<file path="src/rtl/uart_pkg.sv">
// Shared definitions for the host-side UART transmitter: FSM state encoding,
// default bit timing and the parity helper.
// Latency: n/a (package). Backpressure: n/a (package).
// Optional feature macro: UART_HOST_TX_PARITY_EN adds the PARITY state.
package uart_pkg;

   // 100 MHz core clock / 115200 baud.
   localparam int DEFAULT_BAUD_DIV = 868;

   // Baud counter width covers the full legal BAUD_DIV range (2..65535).
   localparam int BAUD_CNT_W = 16;

`ifdef UART_HOST_TX_PARITY_EN
   typedef enum logic [2:0] {
      IDLE   = 3'd0,
      START  = 3'd1,
      DATA   = 3'd2,
      PARITY = 3'd3,
      STOP   = 3'd4
   } tx_state_t;
`else
   // 8N1 framing: there is no parity state at all in this build.
   typedef enum logic [2:0] {
      IDLE   = 3'd0,
      START  = 3'd1,
      DATA   = 3'd2,
      STOP   = 3'd4
   } tx_state_t;
`endif

   // Even parity: the parity bit makes the total number of ones even.
   function automatic logic even_parity(input logic [7:0] d);
      return ^d;
   endfunction

endpackage

</file>
<file path="src/rtl/uart_tx_fifo.sv">
// Byte FIFO in front of the UART shifter: registered storage, full/empty, count.
// Latency: a pushed byte is visible at head the cycle after the accepting edge.
// Backpressure: push is ignored while full; full does not depend on a same-cycle pop.
// Ports: clk/reset (sync, active-high), push/push_data, pop, head (current
// oldest entry), full, empty, count (entries held, 0..DEPTH).
module uart_tx_fifo #(
   parameter int DEPTH = 8,
   parameter int WIDTH = 8
) (
   input  logic                     clk,
   input  logic                     reset,
   input  logic                     push,
   input  logic [WIDTH-1:0]         push_data,
   input  logic                     pop,
   output logic [WIDTH-1:0]         head,
   output logic                     full,
   output logic                     empty,
   output logic [$clog2(DEPTH):0]   count
);

   localparam int AW = $clog2(DEPTH);
   localparam int CW = AW + 1;

   logic [WIDTH-1:0] mem [DEPTH];
   logic [AW-1:0]    wr_ptr;
   logic [AW-1:0]    rd_ptr;
   logic             push_ok;
   logic             pop_ok;

   assign full    = (count == CW'(DEPTH));
   assign empty   = (count == '0);
   assign push_ok = push && !full;
   assign pop_ok  = pop && !empty;
   assign head    = mem[rd_ptr];

   // DEPTH is a power of two, so the pointers wrap by plain overflow.
   always_ff @(posedge clk) begin
      if (reset) begin
         wr_ptr <= '0;
         rd_ptr <= '0;
         count  <= '0;
      end else begin
         if (push_ok) begin
            mem[wr_ptr] <= push_data;
            wr_ptr      <= wr_ptr + 1'b1;
         end
         if (pop_ok) begin
            rd_ptr <= rd_ptr + 1'b1;
         end
         case ({push_ok, pop_ok})
            2'b10:   count <= count + 1'b1;
            2'b01:   count <= count - 1'b1;
            default: count <= count;
         endcase
      end
   end

endmodule

</file>
<file path="src/rtl/uart_host_tx.sv">
// Host-side UART transmitter: FIFO-buffered bytes serialised LSB first, 8N1 or 8E1.
// Latency: tx falls 2 cycles after the first accepting edge; frames back to back.
// Backpressure: in_ready = FIFO not full; bytes offered while full are ignored.
// Ports: clk, reset (sync, active-high), in_valid/in_data/in_ready (byte input),
// tx (registered serial line, idle high), busy, fifo_count (bytes queued).
// Build option: define UART_HOST_TX_PARITY_EN for an even-parity bit (8E1).
module uart_host_tx
   import uart_pkg::*;
#(
   parameter int BAUD_DIV   = DEFAULT_BAUD_DIV,
   parameter int FIFO_DEPTH = 8
) (
   input  logic                          clk,
   input  logic                          reset,
   input  logic                          in_valid,
   input  logic [7:0]                    in_data,
   output logic                          in_ready,
   output logic                          tx,
   output logic                          busy,
   output logic [$clog2(FIFO_DEPTH):0]   fifo_count
);

   localparam logic [BAUD_CNT_W-1:0] BAUD_RELOAD = BAUD_CNT_W'(BAUD_DIV - 1);

   tx_state_t             state;
   logic [BAUD_CNT_W-1:0] baud_cnt;
   logic [2:0]            bit_idx;
   logic [7:0]            shift_reg;
   logic                  line_active;
   logic                  bit_end;
   logic                  fifo_pop;
   logic                  fifo_full;
   logic                  fifo_empty;
   logic [7:0]            fifo_head;

   uart_tx_fifo #(
      .DEPTH (FIFO_DEPTH),
      .WIDTH (8)
   ) u_fifo (
      .clk       (clk),
      .reset     (reset),
      .push      (in_valid),
      .push_data (in_data),
      .pop       (fifo_pop),
      .head      (fifo_head),
      .full      (fifo_full),
      .empty     (fifo_empty),
      .count     (fifo_count)
   );

   assign in_ready = !fifo_full;
   assign bit_end  = (baud_cnt == '0);

   // A byte leaves the FIFO either when idle or exactly at the end of a stop
   // bit, which is what keeps consecutive frames gap-free.
   assign fifo_pop = !fifo_empty &&
                     ((state == IDLE) || ((state == STOP) && bit_end));

   // tx is registered from the current state, so the line trails the state by
   // one cycle; every state lasts BAUD_DIV cycles, so every bit on the line
   // does too. line_active covers that trailing cycle so busy stays high until
   // the last stop-bit cycle has actually been driven.
   assign busy = (state != IDLE) || (fifo_count != '0) || line_active;

   always_ff @(posedge clk) begin
      if (reset) begin
         state       <= IDLE;
         tx          <= 1'b1;
         baud_cnt    <= '0;
         bit_idx     <= '0;
         shift_reg   <= '0;
         line_active <= 1'b0;
      end else begin
         line_active <= (state != IDLE);
         case (state)
            IDLE: begin
               tx <= 1'b1;
               if (fifo_pop) begin
                  shift_reg <= fifo_head;
                  baud_cnt  <= BAUD_RELOAD;
                  state     <= START;
               end
            end

            START: begin
               tx <= 1'b0;
               if (bit_end) begin
                  baud_cnt <= BAUD_RELOAD;
                  bit_idx  <= '0;
                  state    <= DATA;
               end else begin
                  baud_cnt <= baud_cnt - 1'b1;
               end
            end

            DATA: begin
               tx <= shift_reg[bit_idx];
               if (bit_end) begin
                  baud_cnt <= BAUD_RELOAD;
                  if (bit_idx == 3'd7) begin
`ifdef UART_HOST_TX_PARITY_EN
                     state <= PARITY;
`else
                     state <= STOP;
`endif
                  end else begin
                     bit_idx <= bit_idx + 1'b1;
                  end
               end else begin
                  baud_cnt <= baud_cnt - 1'b1;
               end
            end

`ifdef UART_HOST_TX_PARITY_EN
            PARITY: begin
               tx <= even_parity(shift_reg);
               if (bit_end) begin
                  baud_cnt <= BAUD_RELOAD;
                  state    <= STOP;
               end else begin
                  baud_cnt <= baud_cnt - 1'b1;
               end
            end
`endif

            STOP: begin
               tx <= 1'b1;
               if (bit_end) begin
                  baud_cnt <= BAUD_RELOAD;
                  if (fifo_pop) begin
                     shift_reg <= fifo_head;
                     state     <= START;
                  end else begin
                     state <= IDLE;
                  end
               end else begin
                  baud_cnt <= baud_cnt - 1'b1;
               end
            end

            default: begin
               tx    <= 1'b1;
               state <= IDLE;
            end
         endcase
      end
   end

endmodule

</file>
<file path="config.mk">
export PLATFORM = asap7
export DESIGN_NAME = uart_host_tx
export DESIGN_NICKNAME = d
export VERILOG_FILES = /design/src/rtl/uart_pkg.sv /design/src/rtl/uart_tx_fifo.sv /design/src/rtl/uart_host_tx.sv
export SDC_FILE = /design/constraint.sdc
export NUM_CORES = 1
export LEC_CHECK = 0
export ABC_AREA = 1
export BUFFER_PORTS_ARGS = -buffer_cell BUFx3_ASAP7_75t_R
export CORE_MARGIN = 1
export CORE_UTILIZATION = 30
export CORNER = BC
export CTS_CLUSTER_DIAMETER = 15
export DETAILED_ROUTE_END_ITERATION = 10
export PLACE_DENSITY = 0.45
export SLEW_MARGIN = 10
export SYNTH_ARGS = -nofsm -noshare
export SYNTH_HDL_FRONTEND = slang
export SYNTH_SLANG_ARGS = --single-unit
</file>
<file path="constraint.sdc">
# times in ps, capacitances in fF
create_clock -name clk -period 316 [get_ports clk]
set_input_delay 31.6 -clock clk [delete_from_list [all_inputs] [get_ports clk]]
set_output_delay 31.6 -clock clk [all_outputs]
set_load 1 [all_outputs]
</file>
==> flow_summary.yaml, run 1 <==
outcome:
  outcome: "completed"
power_and_ir_drop:
  power.density_mw_per_mm2: 29700
  finalPower_uw: 2530
  leakage_uw: 0.0532
  vdd_drop_max_uv: 9710
setup_path:
  start_kind: "flip-flop"
  critPathSlowestCell: "DFFHQNx1"
  crit_arrival_ps: 333
  critPathRequiredTime_ps: 357
  crit_chain: "NAND2x2, NOR2x2, NAND2x2, OAI21x1, NAND2x2, INVx6, NAND2x2, INVx1, FAx1, XOR2x2, AND3x1, NOR2x1, AOI21x1"
  crit_top_cell: "NAND2x2"
  critPathMaxFanout: 10
  endpoint_kind: "flip-flop"
  path_class: "flip-flop to flip-flop"
  max_stage_delay_ps: 52
final_layout:
  utilization: 0.332
  diodes: 0
  largest_reg_flops: 64
  final_layout_size_suffix_gt1_frac: 0.270
  final_net_count: 658
  area_growth_pct: 8.48
detailed_routing:
  first_pass_iters: 4
  vias: 5036
  ant_nets: 0
  drc: 0
  totalWireLength_um: 1470
  wl_per_cell_um: 1.91
  drt_iter0_drc: 78
  vias_per_cell: 6.55
clock_tree:
  cts_resized: 0
  clock_path_buffers: 2
  path_clk_slew_ps: 26
  root_buffer: "BUFx4"
  cts_buffers: 9
  cts.sinks: 109
  clk_latency_ps: 52
  hold_buffers: 8
  h-tree-depth: 3
  cts_tree: "done"
  postCtsSetupRepairBufs: 0
yosys:
  synth_comb_area_leader: "compound AO/OA/AOI/OAI gates"
  synth_ff_type: "DFFHQNx1"
  seq_area_frac_synth: 0.404
  synth_area_um2: 78.6
  synth.avg_cell_area_um2: 0.125
  synthTopCellsByCount: "109 x DFFHQNx1, 99 x AO21x1, 77 x INVx1, 73 x OA21x2"
  synth-compound-area-share: 0.285
  synth_top_area_share: 0.404
  yosysWarnings: 1
  async_flop_share: 0
  yosysUniqueCellTypes: 29
  synthSimpleGateAreaFrac: 0.224
  synth_top_area_cell: "DFFHQNx1"
  ys_top_cells_by_area: "DFFHQNx1 40%, AO21x1 11%, OA21x2 9.5%"
  ys_ff_latch: 109
  synthXorXnorAreaFrac: 0.0102
  synth.net_count: 640
  synth_fa_ha_area_frac: 0.00427
  post-synth-top-count-cell: "DFFHQNx1"
  synth_cells: 628
die:
  rows: 59
  dieArea_um2: 331
  die_y_um: 18.2
  ios: 18
  start_util: 0.306
  die_w_um: 18.2
  coreArea_um2: 257
sta:
  drv_slew: 0
  min_period_ps: 292
  rsz0062_at_grt: "false"
  hold_violations: 0
  fmax_mhz: 3430
  relSlewSlack: 0.612
  setup_violations: 0
  finalCritPeriodShare: 0.924
  tns_ps: 0
  fin_hold_ws_ps: 6.73
  finClkSkew_ps: 4.70
  worst_slack_ps: 24.0
  worst_pin_slew_ps: 124
placement:
  numPortBuffers: 17
  dpl.hpwl_um: 1020
  place_ws_ps: 31.2
  gp_congestion: 0.528
global_routing:
  grt_max_degree: 33
  grt_pass1_vias: 4719
  grt_util_all_layers: 0.0560
  overflow: 0
  grt_pass1_wl_um: 2330
run:
  cap_violations: 0
min_path:
  hold_class: "input port to flip-flop"
placed cells by master, fill, tap and decap left out, types with 4 or more instances in the layout:
| master | count |
|---|---|
| AOI21x1 | 21 |
| INVx1 | 77 |
| AO21x1 | 99 |
| NAND2x1 | 61 |
| BUFx4 | 9 |
| NOR2x2 | 4 |
| OR4x1 | 5 |
| AND3x1 | 12 |
| NOR2x1 | 61 |
| AND2x2 | 18 |
| XOR2x2 | 5 |
| OA21x2 | 73 |
| OAI21x1 | 21 |
| BUFx2 | 8 |
| BUFx3 | 24 |
| NAND2x2 | 15 |
| DFFHQNx1 | 109 |
metal layers:
| metal | up-vias | routed length [um] | track usage |
|---|---|---|---|
| M4 | 25 | 63 | 0.0123 |
| M3 | 141 | 726 | 0.114 |
| M2 | 2794 | 646 | 0.131 |
| M7 | - | 0 | 0 |
| M5 | 0 | 28 | 0.0156 |
| M6 | 0 | 0 | 0 |
| M1 | 2076 | - | - |
area by class of cell:
| type | count | area [um2] |
|---|---|---|
| Clock buffer | 13 | 2.14 |
| Inverter | 82 | 3.73 |
| Fill cell | 1244 | 172 |
| Clock inverter | 3 | 0.335 |
| Tap cell | 118 | 3.44 |
| Multi-Input combinational cell | 412 | 41.2 |
| Timing Repair Buffer | 32 | 2.68 |
| Sequential cell | 109 | 31.8 |
power breakdown:
| group | total, uW | switching (uW) | internal (uW) |
|---|---|---|---|
| Sequential | 904 | 114 | 789 |
| Combinational | 1240 | 657 | 586 |
| Clock | 384 | 193 | 191 |
| Total | 2530 | 964 | 1570 |
critical path, delay by kind of cell (launching register included):
family / cells / cell delay, ps
adders and majority gates: 1 / 20
buffers and inverters: 2 / 24
DFF: 1 / 52
AOI/OAI and AO/OA: 2 / 28
and+or+nand+nor: 7 / 119
xor gates and xnor gates: 1 / 32
metrics by stage:
step,std cells,instance area (um2)
finish,769,85.3
detailed placement,745,82.2
floorplan,628,78.6
global placement,745,82.2
CTS,769,85.3
global route,769,85.3
logic make-up (layout without fill, tap and decap cells):
logic type | Yosys count | in the layout
flops | 109 | 109
buf+inv | 107 | 130
compound gates | 222 | 222
fa+ha+maj | 2 | 2
xor+xnor | 5 | 5
simple gates | 183 | 183
path summary, 6_finish.rpt:
| path | from | to | slack (ps) | cells past startpoint |
|---|---|---|---|---|
| worst min register to register | u_fifo.mem[3][4] | u_fifo.mem[3][4] | 45 | 2 |
| worst min-delay path | in_data[4] | u_fifo.mem[1][4] | 7 | 3 |
| worst max-delay path | baud_cnt[1] | u_fifo.count[2] | 24 | 13 |
| worst max register to register | baud_cnt[1] | u_fifo.count[2] | 24 | 13 |
Power figures use the tool's default switching activity.
==> run 2: changes to the inputs <==
--- a/config.mk
+++ b/config.mk
@@ -6,13 +6,13 @@
 export NUM_CORES = 1
 export LEC_CHECK = 0
 export ABC_AREA = 1
-export BUFFER_PORTS_ARGS = -buffer_cell BUFx3_ASAP7_75t_R
 export CORE_MARGIN = 1
 export CORE_UTILIZATION = 30
 export CORNER = BC
 export CTS_CLUSTER_DIAMETER = 15
 export DETAILED_ROUTE_END_ITERATION = 10
-export PLACE_DENSITY = 0.45
+export DONT_BUFFER_PORTS = 1
+export PLACE_DENSITY = 0.44
 export SLEW_MARGIN = 10
 export SYNTH_ARGS = -nofsm -noshare
 export SYNTH_HDL_FRONTEND = slang
==> constraint.sdc (replaced) <==
# times in ps, capacitances in fF
create_clock -name clk -period 332 [get_ports clk]
set_input_delay 33.2 -clock clk [delete_from_list [all_inputs] [get_ports clk]]
set_output_delay 33.2 -clock clk [all_outputs]
set_load 1 [all_outputs]
==> flow_summary.yaml, run 2 (synthesis gave the netlist of run 1 again) <==
run:
  cap_violations: 0
clock_tree:
  postCtsSetupRepairBufs: 0
  clock_path_buffers: 2
  h-tree-depth: 3
  cts_tree: "done"
  cts_buffers: 9
  path_clk_slew_ps: 30
  cts.sinks: 109
  clk_latency_ps: 55
  root_buffer: "BUFx4"
power_and_ir_drop:
  clkPwrFrac: 0.141
  power.density_mw_per_mm2: 27800
  p_sw_uw: 935
  leakage_uw: 0.0524
  pwr-share-seq: 0.363
  comb_power_share: 0.496
  p_int_uw: 1430
  vdd_drop_max_uv: 8570
  finalPower_uw: 2370
  netSwitchingFraction: 0.395
final_layout:
  diodes: 0
  final_layout_size_suffix_gt1_frac: 0.270
  final_cell_mix: "109 x DFFHQNx1, 99 x AO21x1, 77 x INVx1, 73 x OA21x2"
  final_net_count: 658
  final_cells: 769
  area_growth_pct: 8.49
  layout_commonest_cell: "DFFHQNx1"
  largest_reg_flops: 64
  utilization: 0.332
  fillers: 1202
detailed_routing:
  vias: 4952
  first_pass_iters: 4
  ant_nets: 0
  drc: 0
  wl_per_cell_um: 1.91
  totalWireLength_um: 1470
  drt_iter0_drc: 66
  vias_per_cell: 6.44
sta:
  finClkSkew_ps: 6.99
  tns_ps: 0
  worst_pin_slew_ps: 123
  drv_slew: 0
  rsz0062_at_grt: "false"
  min_period_ps: 293
  setup_violations: 0
  worst_slack_ps: 38.5
  fmax_mhz: 3410
  hold_violations: 0
  finalCritPeriodShare: 0.884
  relSlewSlack: 0.615
setup_path:
  critPathMaxFanout: 10
  path_class: "flip-flop to flip-flop"
  start_kind: "flip-flop"
  critPathSlowestCell: "DFFHQNx1"
  crit_chain: "NAND2x2, NOR2x2, NAND2x2, OAI21x1, NAND2x2, INVx6, NAND2x2, INVx1, FAx1, XOR2x2, AND3x1, NOR2x1, AOI21x1"
  crit_arrival_ps: 333
  max_stage_delay_ps: 52
  reg2reg_depth: 13
  r2r_setup_slack_ps: 39
  crit_top_cell: "NAND2x2"
  endpoint_kind: "flip-flop"
  rr_startpoint: "baud_cnt[1]"
  r2r_end: "u_fifo.count[2]"
  critPathRequiredTime_ps: 372
placement:
  dp.cells: 726
  gp_congestion: 0.541
  dpl.hpwl_um: 990
  place_ws_ps: 46.5
  numPortBuffers: 0
die:
  die_w_um: 18.2
  dieArea_um2: 331
  start_util: 0.306
  ios: 18
  coreArea_um2: 257
  die_y_um: 18.2
  rows: 59
global_routing:
  grt_pass1_wl_um: 2360
  overflow: 0
  grt_max_degree: 33
  grt_pass1_vias: 4782
  grt_util_all_layers: 0.0568
min_path:
  hp-start: "in_data[1]"
  hold_class: "input port to flip-flop"
  holdPathEnd: "u_fifo.mem[7][1]"
  min_delay_path_depth: 3
outcome:
  outcome: "completed"
[run 2: cell types whose count changed in the layout (fill, tap and decap cells not counted), sizes merged]
cell	change
BUF	-3
CKINVDC	+3
[run 2: worst max path at each step]
stage | startpoint | end | slack [ps] | cells past startpoint
after floorplan | baud_cnt[1] | u_fifo.count[2] | 56 | 13
after global placement | baud_cnt[1] | u_fifo.count[2] | 50 | 13
after detailed placement | baud_cnt[1] | u_fifo.count[2] | 47 | 13
after CTS | baud_cnt[1] | u_fifo.count[2] | 41 | 13
after global routing | baud_cnt[1] | u_fifo.count[2] | 29 | 13
final | baud_cnt[1] | u_fifo.count[2] | 39 | 13
[run 2: critical path: cells and delay by family (launching register included)]
family	cells	cell delay (ps)
adders and majority gates	1	19
xor gates and xnor gates	1	32
and+or+nand+nor	7	120
buffers and inverters	2	23
AOI/OAI and AO/OA	2	27
DFF	1	52
[run 2: layout make-up]
| type | count | area, um2 | area share |
|---|---|---|---|
| multi-input cells | 412 | 41.2 | 0.483 |
| flip-flops and latches | 109 | 31.8 | 0.373 |
| inverters | 82 | 3.73 | 0.0438 |
| well taps | 118 | 3.44 | 0.0403 |
| repair buffers | 32 | 2.41 | 0.0282 |
| clock inverters | 6 | 1.41 | 0.0166 |
| clock buffers | 10 | 1.36 | 0.0159 |
[run 2: power groups by stage]
stage | combinational (uW) | clock, uW | sequential [uW]
2_1_floorplan | 1060 | 0 | 873
3_3_place_gp | 1150 | 0 | 880
3_5_place_dp | 1160 | 0 | 882
4_1_cts | 1190 | 343 | 861
6_report | 1170 | 335 | 860
5_1_grt | 1240 | 356 | 870
[run 2: through the flow]
step / hold slack (ps) / cell area (um2)
floorplan: 38.8 / 78.6
global placement: 30.8 / 80.6
detailed placement: 30.9 / 80.6
CTS: 0.628 / 85.2
global route: 0.356 / 85.3
finish: 1.93 / 85.3
[run 2: what timing repair did]
item | 4_1_cts | 5_1_grt
resized for setup | 0 | 0
hold endpoints to repair | 57 | 1
hold buffers | 26 | 1
[run 2: per-layer routing]
layer	part of all wire	routed length, um	up-vias	global-route usage
M1	-	-	2076	-
M2	0.45	656	2725	0.130
M3	0.49	727	132	0.118
M4	0.042	62	19	0.0148
M5	0.016	24	0	0.0124
M6	0	0	0	0
M7	0	0	-	0
==> run 3: changes to the inputs <==
--- a/config.mk
+++ b/config.mk
@@ -5,7 +5,6 @@
 export SDC_FILE = /design/constraint.sdc
 export NUM_CORES = 1
 export LEC_CHECK = 0
-export ABC_AREA = 1
 export CORE_MARGIN = 1
 export CORE_UTILIZATION = 30
 export CORNER = BC
==> flow_summary.yaml, run 3 <==
yosys:
  synth_area_um2: 77.9
  yosysUniqueCellTypes: 37
  synth_top_area_cell: "DFFHQNx1"
  synth.net_count: 627
  synth_top_area_share: 0.408
  ys_top_cells_by_area: "DFFHQNx1 41%, AO21x1 9.3%, NOR2x1 7.9%"
  synth_ff_type: "DFFHQNx1"
  post-synth-top-count-cell: "DFFHQNx1"
  ys_ff_latch: 109
  async_flop_share: 0
  yosysWarnings: 1
  seq_area_frac_synth: 0.408
  synth_cells: 615
  synthTopCellsByCount: "109 x DFFHQNx1, 83 x AO21x1, 70 x NOR2x1, 57 x INVx1, 54 x NAND2x1"
  synth.avg_cell_area_um2: 0.127
clock_tree:
  h-tree-depth: 3
  clock_path_buffers: 2
  cts_resized: 0
  clk_latency_ps: 52
  path_clk_slew_ps: 25
  cts_buffers: 9
  root_buffer: "BUFx4"
  cts_tree: "done"
  cts.sinks: 109
placement:
  gp_congestion: 0.528
  numPortBuffers: 0
  dpl.hpwl_um: 979
detailed_routing:
  wl_per_cell_um: 2.03
  ant_nets: 0
  totalWireLength_um: 1490
  vias_per_cell: 6.86
  drt_iter0_drc: 97
  drc: 0
  vias: 5012
  first_pass_iters: 4
sta:
  setup_violations: 0
  drv_slew: 0
  worst_pin_slew_ps: 126
  rsz0062_at_grt: "false"
  min_period_ps: 247
  finClkSkew_ps: 4.75
  hold_violations: 0
  fmax_mhz: 4050
  finalCritPeriodShare: 0.743
  fin_hold_ws_ps: 3.37
  tns_ps: 0
  relSlewSlack: 0.607
power_and_ir_drop:
  leakage_uw: 0.0508
  pwr-share-seq: 0.399
  power.density_mw_per_mm2: 28800
  vdd_drop_max_uv: 10000
  p_int_uw: 1490
  p_sw_uw: 869
  netSwitchingFraction: 0.368
  comb_power_share: 0.477
  clkPwrFrac: 0.125
final_layout:
  final_layout_size_suffix_gt1_frac: 0.235
  area_growth_pct: 5.31
  utilization: 0.321
  final_net_count: 620
  fillers: 1184
  largest_reg_flops: 64
  diodes: 0
  final_cell_mix: "108 x DFFHQNx1, 83 x AO21x1, 70 x NOR2x1, 57 x INVx1, 54 x NAND2x1"
  layout_commonest_cell: "DFFHQNx1"
die:
  dieArea_um2: 328
  rows: 59
  ios: 18
  start_util: 0.305
  coreArea_um2: 255
  die_y_um: 18.1
  die_w_um: 18.1
setup_path:
  critPathMaxFanout: 10
  start_kind: "flip-flop"
  path_class: "flip-flop to flip-flop"
  rr_startpoint: "u_fifo.count[0]"
  cp-endpoint: "u_fifo.count[2]"
  r2r_end: "u_fifo.count[2]"
  reg2reg_depth: 7
  startpoint: "u_fifo.count[0]"
  crit_arrival_ps: 290
  r2r_setup_slack_ps: 85
  critPathRequiredTime_ps: 376
  endpoint_kind: "flip-flop"
run:
  cap_violations: 0
global_routing:
  grt_pass1_vias: 4629
  grt_util_all_layers: 0.0566
  grt_pass1_wl_um: 2350
  grt_max_degree: 65
  overflow: 0
min_path:
  hold_class: "input port to flip-flop"
outcome:
  outcome: "completed"
==> run 3: cell types whose count changed in the layout (fill, tap and decap cells not counted), moves of 7 or more <==
cell / before / now
AND3x1: 12 / 29
AND4x1: 0 / 16
AO21x1: 99 / 83
AOI21x1: 21 / 6
INVx1: 77 / 57
NAND2x1: 61 / 54
NAND2x2: 15 / 0
NOR2x1: 61 / 70
OA211x2: 2 / 45
OA21x2: 73 / 12
OAI21x1: 21 / 5
OR3x1: 0 / 24
XNOR2x2: 0 / 13
==> run 3: metal layers <==
| layer | GRT usage | vias to the layer above | routed length, um |
|---|---|---|---|
| M1 | - | 2056 | - |
| M2 | 0.135 | 2791 | 671 |
| M3 | 0.115 | 155 | 724 |
| M4 | 0.0148 | 10 | 72 |
| M5 | 0.0107 | 0 | 17 |
| M6 | 0 | 0 | 0 |
| M7 | 0 | - | 0 |
==> run 3: how the worst min path moves through the flow <==
| stage | start | to | cells after the start |
|---|---|---|---|
| after global placement | reset | state[0] | 1 |
| final | in_valid | u_fifo.wr_ptr[1] | 3 |
| after floorplan | baud_cnt[15] | baud_cnt[15] | 1 |
| after CTS | in_data[4] | u_fifo.mem[6][4] | 2 |
| after detailed placement | reset | state[0] | 1 |
| after global routing | in_valid | u_fifo.wr_ptr[1] | 3 |
==> run 3: area by class of cell <==
cell class | instances | area (um2) | share of cell area
clock buffers | 11 | 1.22 | 0.0149
clock inverters | 5 | 0.831 | 0.0101
inverters | 57 | 2.49 | 0.0304
multi-input cells | 406 | 40.3 | 0.491
flip-flops and latches | 109 | 31.8 | 0.388
well taps | 118 | 3.44 | 0.0419
repair buffers | 25 | 1.95 | 0.0238
==> run 3: worst max-delay path, stage by stage, from the launching register on <==
cell and delay (ps):
DFFHQNx1 59, NAND3x2 21, OAI21x1 29, OA211x2 47, FAx1 24, AND3x1 26
AO22x1 17, AO21x1 13
==> run 3: logic make-up after synthesis <==
logic type,after synthesis,synth area share
AOI/OAI and AO/OA,158,0.209
xor gates and xnor gates,14,0.0288
adders and majority gates,2,0.00430
buffers and inverters,100,0.0747
DFF,109,0.408
and+or+nand+nor,232,0.275
==> run 3: power by group through the flow <==
| stage | sequential [uW] | combinational, uW | clock, uW |
|---|---|---|---|
| after floorplan | 931 | 1090 | 0 |
| after global placement | 962 | 1110 | 0 |
| after detailed placement | 964 | 1110 | 0 |
| after CTS | 942 | 1130 | 303 |
| after global routing | 953 | 1180 | 315 |
| final | 941 | 1130 | 294 |
==> run 3: repair_timing <==
action	in CTS	in global routing
endpoints found under the hold margin	74	16
hold buffers	13	7
setup buffers	0	0
==> run 3: metrics by stage <==
stage                     std cells  total power, uW  setup WS (ps)  cell area (um2)
after floorplan                 615             2020           88.9             77.9
after global placement          695             2070           86.6             78.5
after detailed placement        695             2080           82.9             78.5
after CTS                       724             2380           86.0             81.5
after global routing            731             2450           80.3             82.1
final                           731             2360           85.3             82.1
